**config.mk**
```make
export PLATFORM = asap7
export DESIGN_NAME = ms_time_entry
export DESIGN_NICKNAME = d
export VERILOG_FILES = /design/src/rtl/ms_time_entry_pkg.sv /design/src/rtl/ms_time_entry_normalize.sv /design/src/rtl/ms_time_entry.sv
export SDC_FILE = /design/constraint.sdc
export NUM_CORES = 1
export LEC_CHECK = 0
export BUFFER_PORTS_ARGS = -buffer_cell BUFx2_ASAP7_75t_R
export CAP_MARGIN = 0
export CORE_ASPECT_RATIO = 0.6
export CORE_MARGIN = 1
export CORE_UTILIZATION = 55
export CORNER = BC
export CTS_CLUSTER_SIZE = 8
export DETAILED_ROUTE_END_ITERATION = 7
export PLACE_DENSITY = 0.9
export SLEW_MARGIN = 30
export SYNTH_ARGS = -nofsm -noshare
export SYNTH_HDL_FRONTEND = slang
export SYNTH_SLANG_ARGS = --single-unit
```
**constraint.sdc**
```tcl
# times in ps, capacitances in fF
create_clock -name clk -period 259 [get_ports clk]
set_input_delay 25.9 -clock clk [delete_from_list [all_inputs] [get_ports clk]]
set_output_delay 25.9 -clock clk [all_outputs]
set_load 2 [all_outputs]
```
**src/rtl/ms_time_entry_pkg.sv**
```systemverilog
// Shared definitions for the MM:SS time-entry front end: key codes,
// controller states and the default quick-start time.
`timescale 1ns/1ps
package ms_time_entry_pkg;

  localparam logic [3:0]  KEY_CANCEL     = 4'd10;
  localparam logic [3:0]  KEY_START      = 4'd11;
  localparam logic [15:0] QUICK_TIME_DEF = 16'h0030;
  localparam int          MAX_DIGITS_DEF = 4;

  typedef enum logic [2:0] {
    ST_IDLE,
    ST_ENTRY,
    ST_LOAD,
    ST_START,
    ST_RUN
  } state_e;

endpackage

```
**src/rtl/ms_time_entry_normalize.sv**
```systemverilog
// Folds an out-of-range seconds-tens digit into the minutes, so that
// MM:SS entries such as 00:90 become 01:30 and saturate at 99:59.
`timescale 1ns/1ps
module bcd_mmss_normalize (
  input  logic [15:0] bcd_i,
  output logic [15:0] bcd_o
);

  always_comb begin
    bcd_o = bcd_i;
    if (bcd_i[7:4] >= 4'd6) begin
      if (bcd_i[15:8] == 8'h99) begin
        bcd_o = 16'h9959;
      end else begin
        bcd_o[7:4] = bcd_i[7:4] - 4'd6;
        if (bcd_i[11:8] == 4'd9) begin
          bcd_o[11:8]  = 4'd0;
          bcd_o[15:12] = bcd_i[15:12] + 4'd1;
        end else begin
          bcd_o[11:8] = bcd_i[11:8] + 4'd1;
        end
      end
    end
  end

endmodule

```
**src/rtl/ms_time_entry.sv**
```systemverilog
// Keypad-driven writer for the MS_Timer: collects up to four BCD digits,
// loads the normalised value with a one-cycle active-low strobe, then starts.
`timescale 1ns/1ps
import ms_time_entry_pkg::*;

module ms_time_entry #(
  parameter logic [15:0] QUICK_TIME = QUICK_TIME_DEF,
  parameter int          MAX_DIGITS = MAX_DIGITS_DEF
) (
  input  logic        clk,
  input  logic        clear,
  input  logic        key_valid,
  input  logic [3:0]  key_code,
  input  logic        timer_busy,
  input  logic        timer_zero,
  output logic [15:0] entry_digits,
  output logic [15:0] load_value,
  output logic        load_n,
  output logic        start,
  output logic        stop,
  output logic        err
);

  localparam logic [2:0] MAX_CNT = 3'(MAX_DIGITS);

  state_e      state_q, state_d;
  logic        key_valid_q;
  logic [15:0] entry_q, entry_d;
  logic [2:0]  count_q, count_d;
  logic [15:0] load_value_q, load_value_d;
  logic        load_n_q, load_n_d;
  logic        start_q, start_d;
  logic        stop_q, stop_d;
  logic        err_q, err_d;
  logic        run_armed_q, run_armed_d;
  logic        press;
  logic        is_digit;
  logic [15:0] norm_value;

  assign press    = key_valid & ~key_valid_q;
  assign is_digit = (key_code <= 4'd9);

  bcd_mmss_normalize u_norm (
    .bcd_i (entry_q),
    .bcd_o (norm_value)
  );

  // Pulse outputs are registered alongside the state so they are glitch-free
  // and line up exactly with the LOAD/START/RUN transitions.
  always_ff @(posedge clk or negedge clear) begin
    if (!clear) begin
      state_q      <= ST_IDLE;
      key_valid_q  <= 1'b0;
      entry_q      <= '0;
      count_q      <= '0;
      load_value_q <= '0;
      load_n_q     <= 1'b1;
      start_q      <= 1'b0;
      stop_q       <= 1'b0;
      err_q        <= 1'b0;
      run_armed_q  <= 1'b0;
    end else begin
      state_q      <= state_d;
      key_valid_q  <= key_valid;
      entry_q      <= entry_d;
      count_q      <= count_d;
      load_value_q <= load_value_d;
      load_n_q     <= load_n_d;
      start_q      <= start_d;
      stop_q       <= stop_d;
      err_q        <= err_d;
      run_armed_q  <= run_armed_d;
    end
  end

  always_comb begin
    state_d      = state_q;
    entry_d      = entry_q;
    count_d      = count_q;
    load_value_d = load_value_q;
    load_n_d     = 1'b1;
    start_d      = 1'b0;
    stop_d       = 1'b0;
    err_d        = 1'b0;
    run_armed_d  = run_armed_q;
    case (state_q)
      ST_IDLE, ST_ENTRY: begin
        if (press) begin
          if (is_digit) begin
            if (count_q < MAX_CNT) begin
              entry_d = {entry_q[11:0], key_code};
              count_d = count_q + 3'd1;
              state_d = ST_ENTRY;
            end else begin
              err_d = 1'b1;
            end
          end else if (key_code == KEY_CANCEL) begin
            entry_d = '0;
            count_d = '0;
            state_d = ST_IDLE;
          end else if (key_code == KEY_START) begin
            if (timer_busy) begin
              err_d = 1'b1;
            end else begin
              load_value_d = (count_q == 3'd0) ? QUICK_TIME : norm_value;
              load_n_d     = 1'b0;
              state_d      = ST_LOAD;
            end
          end
        end
      end
      ST_LOAD: begin
        start_d = 1'b1;
        state_d = ST_START;
      end
      ST_START: begin
        run_armed_d = 1'b0;
        state_d     = ST_RUN;
      end
      ST_RUN: begin
        // The first RUN cycle ignores timer_zero: the timer may not yet
        // have left its previous zero value.
        run_armed_d = 1'b1;
        if (press && key_code == KEY_CANCEL) begin
          stop_d  = 1'b1;
          entry_d = '0;
          count_d = '0;
          state_d = ST_IDLE;
        end else begin
          if (run_armed_q && timer_zero) begin
            entry_d = '0;
            count_d = '0;
            state_d = ST_IDLE;
          end
          if (press && (is_digit || key_code == KEY_START)) begin
            err_d = 1'b1;
          end
        end
      end
      default: state_d = ST_IDLE;
    endcase
  end

  assign entry_digits = entry_q;
  assign load_value   = load_value_q;
  assign load_n       = load_n_q;
  assign start        = start_q;
  assign stop         = stop_q;
  assign err          = err_q;

endmodule

```
==> results_dict.tcl <==
set metrics [dict create \
    outcome "finished clean" \
    die_y_um 8.19 \
    rrSetupSlack_ps 33 \
    switching_share 0.409 \
    internal-power_mw 0.649 \
    combPwrFrac 0.477 \
    insertion_delay_ps 41 \
    slew_violations 0 \
    fin_crit_sh 0.871 \
    cts-resized-gates 0 \
    dp_hpwl_um 573 \
    multi_input_area_um2 14.9 \
    num_antenna_cells 0 \
    power.density_mw_per_mm2 25800 \
    p_clk_frac 0.163 \
    hold_buffers 6 \
    ant_nets 0 \
    final_cell_mix "55 x BUFx2, 48 x INVx1, 44 x DFFASRHQNx1, 44 x TIEHIx1, 21 x AOI21x1" \
    final.setup.tns_ps 0 \
    start_util 0.575 \
    overflow 0 \
    routedWlPerCell_um 1.93 \
    yosysSeqAreaShare 0.476 \
    layout-drive-gt1-share 0.323 \
    grt_pass1_wl_um 1180 \
    timing.rr.end "entry_digits[14]" \
    sequentialPowerShare 0.360 \
    peakVddDrop_mv 10.1 \
    crit_slowest_cell "DFFASRHQNx1" \
    synth_cells 244 \
    synth_seq_cells 44 \
    yosysUniqueCellTypes 38 \
    htree_levels 2 \
    routed_wl_um 743 \
    skew_ps 4.28 \
    worst-path-max-fanout 16 \
    synth_ff_type "DFFASRHQNx1" \
    drc_errors 0 \
    final_nets 349 \
    crit_type "reg -> reg" \
    r2r_cells 6 \
    core_um2 60.9 \
    dp_slack_ps 41.6 \
    r2r_start "state_q[0]" \
    rsz0062_at_grt "false" \
    vias 2721 \
    grt_max_degree 30 \
    mappedNetlistArea_um2 35.1 \
    path_clk_slew_ps 31 \
    rows 22 \
    cts_made_buffers 5 \
    cts_root_buf "BUFx2" \
    ioPinCount 45 \
    whs_ps 6.44 \
    cp-start-kind "flip-flop" \
    drtIter0Drc 67 \
    fill_cells 290 \
    grt_usage 0.0923 \
    seq_area_um2 16.7 \
    ys_warn_count 1 \
    syn2layout_area_growth_pct 21.3 \
    fin_ws_ps 33.3 \
    cts_tree "built" \
    worst_pin_slew_ps 83.1 \
    fmax_mhz 4430 \
    layout_min_cycle_time_ps 226 \
    die_area_um2 101 \
    vias_per_cell 7.07 \
    postCtsSetupRepairBufs 0 \
    hold_class "in -> async" \
    power.total_mw 1.10 \
    required_ps 286 \
    grt_pass1_vias 2376 \
    final_util 0.698 \
    hold_viol 0 \
    p_sw_mw 0.449 \
    path_cells "INVx1 -> OR3x1 -> OA33x2 -> BUFx3 -> OA211x2 -> AOI21x1" \
    clock_path_buffers 2 \
    slowest_delay_ps 56 \
    avgSynthCellArea_um2 0.144 \
    setup_violations 0 \
    firstDrtPassIters 4 \
    cp-end-kind "flip-flop" \
    clock-sinks 44 \
    cap_violations 0 \
    die_width_um 12.3 \
    max_slew_margin 0.740 \
    port_buffers 44 \
    p_leak_nw 20.7 \
    gp_congestion 0.628 \
    mostFrequentLayoutCell "BUFx2" \
    arrival_ps 253 \
    async_flop_share 1.00 \
]
[flip-flops by register name, indices dropped and copies added, names as in the netlist]
signal	flops
count_q	3
entry_digits	16
err	1
key_valid_q	1
load_n	1
load_value	16
run_armed_q	1
start	1
state_q	3
stop	1
[power groups by stage]
| stage | sequential [mW] | combinational, mW | clock, mW |
|---|---|---|---|
| final | 0.396 | 0.524 | 0.179 |
| after global routing | 0.400 | 0.546 | 0.187 |
| after CTS | 0.394 | 0.523 | 0.180 |
| after detailed placement | 0.402 | 0.520 | 0 |
| after global placement | 0.399 | 0.514 | 0 |
| after floorplan | 0.388 | 0.416 | 0 |
[area by class of cell]
cell class,count,area share
flip-flops and latches,44,0.392
multi-input cells,135,0.350
repair buffers,61,0.108
inverters,49,0.0507
tie cells,44,0.0452
well taps,44,0.0302
clock buffers,8,0.0236
[layer usage]
metal	wire length [um]	track usage
M7	0	0
M6	0	0
M5	25	0.0266
M4	131	0.0376
M3	315	0.149
M2	271	0.247
[worst max-delay path by stage]
stage                               start          endpoint  slack [ps]  cells after the start
after floorplan           entry_digits[6]     load_value[4]          36                      7
after global placement         state_q[0]  entry_digits[14]          44                      6
after detailed placement       state_q[0]   entry_digits[9]          42                      6
after CTS                      state_q[0]   entry_digits[9]          37                      6
after global routing           state_q[0]  entry_digits[13]          27                      6
final                          state_q[0]  entry_digits[14]          33                      6
[worst max-delay path, delay by kind of cell (launching register included)]
kind	cells	cell delay, ps
flip-flops	1	56
buffers and inverters	2	41
AO/OA/AOI/OAI	3	77
AND/OR/NAND/NOR	1	34
[through the flow]
step           area [um2]  std cells
6_report             42.5        385
5_1_grt              42.5        385
4_1_cts              42.5        385
3_5_place_dp         41.1        371
3_3_place_gp         41.1        371
2_1_floorplan        36.9        287
[cell usage after synthesis, types with 2 or more instances]
| master | number | area share |
|---|---|---|
| AOI22x1 | 2 | 0.0083 |
| AND2x2 | 9 | 0.022 |
| DFFASRHQNx1 | 44 | 0.48 |
| AO21x1 | 10 | 0.025 |
| AOI21x1 | 21 | 0.070 |
| BUFx2 | 11 | 0.023 |
| XNOR2x2 | 3 | 0.014 |
| AND4x1 | 9 | 0.026 |
| AO22x1 | 3 | 0.011 |
| INVx1 | 48 | 0.060 |
| OAI21x1 | 5 | 0.017 |
| AND3x1 | 6 | 0.015 |
| NAND2x1 | 8 | 0.020 |
| OR5x1 | 3 | 0.010 |
| OA21x2 | 7 | 0.020 |
| NOR2x1 | 3 | 0.0075 |
| OR4x1 | 4 | 0.012 |
| AO32x1 | 7 | 0.023 |
| NOR3x1 | 2 | 0.0091 |
| OAI22x1 | 3 | 0.012 |
| BUFx6f | 2 | 0.0083 |
| OR3x1 | 4 | 0.010 |
| OA211x2 | 15 | 0.050 |
[cell families (layout without fill, tap and decap cells)]
group                  count (synthesis)  after routing  share of synthesized area
other                                  1             44                    0.00125
XOR/XNOR                               4              4                     0.0187
AO/OA/AOI/OAI                         77             77                      0.253
flip-flops                            44             44                      0.476
AND/OR/NAND/NOR                       54             54                      0.153
buffers and inverters                 64            118                     0.0985
Note: power is estimated with default switching activity, not from simulation.
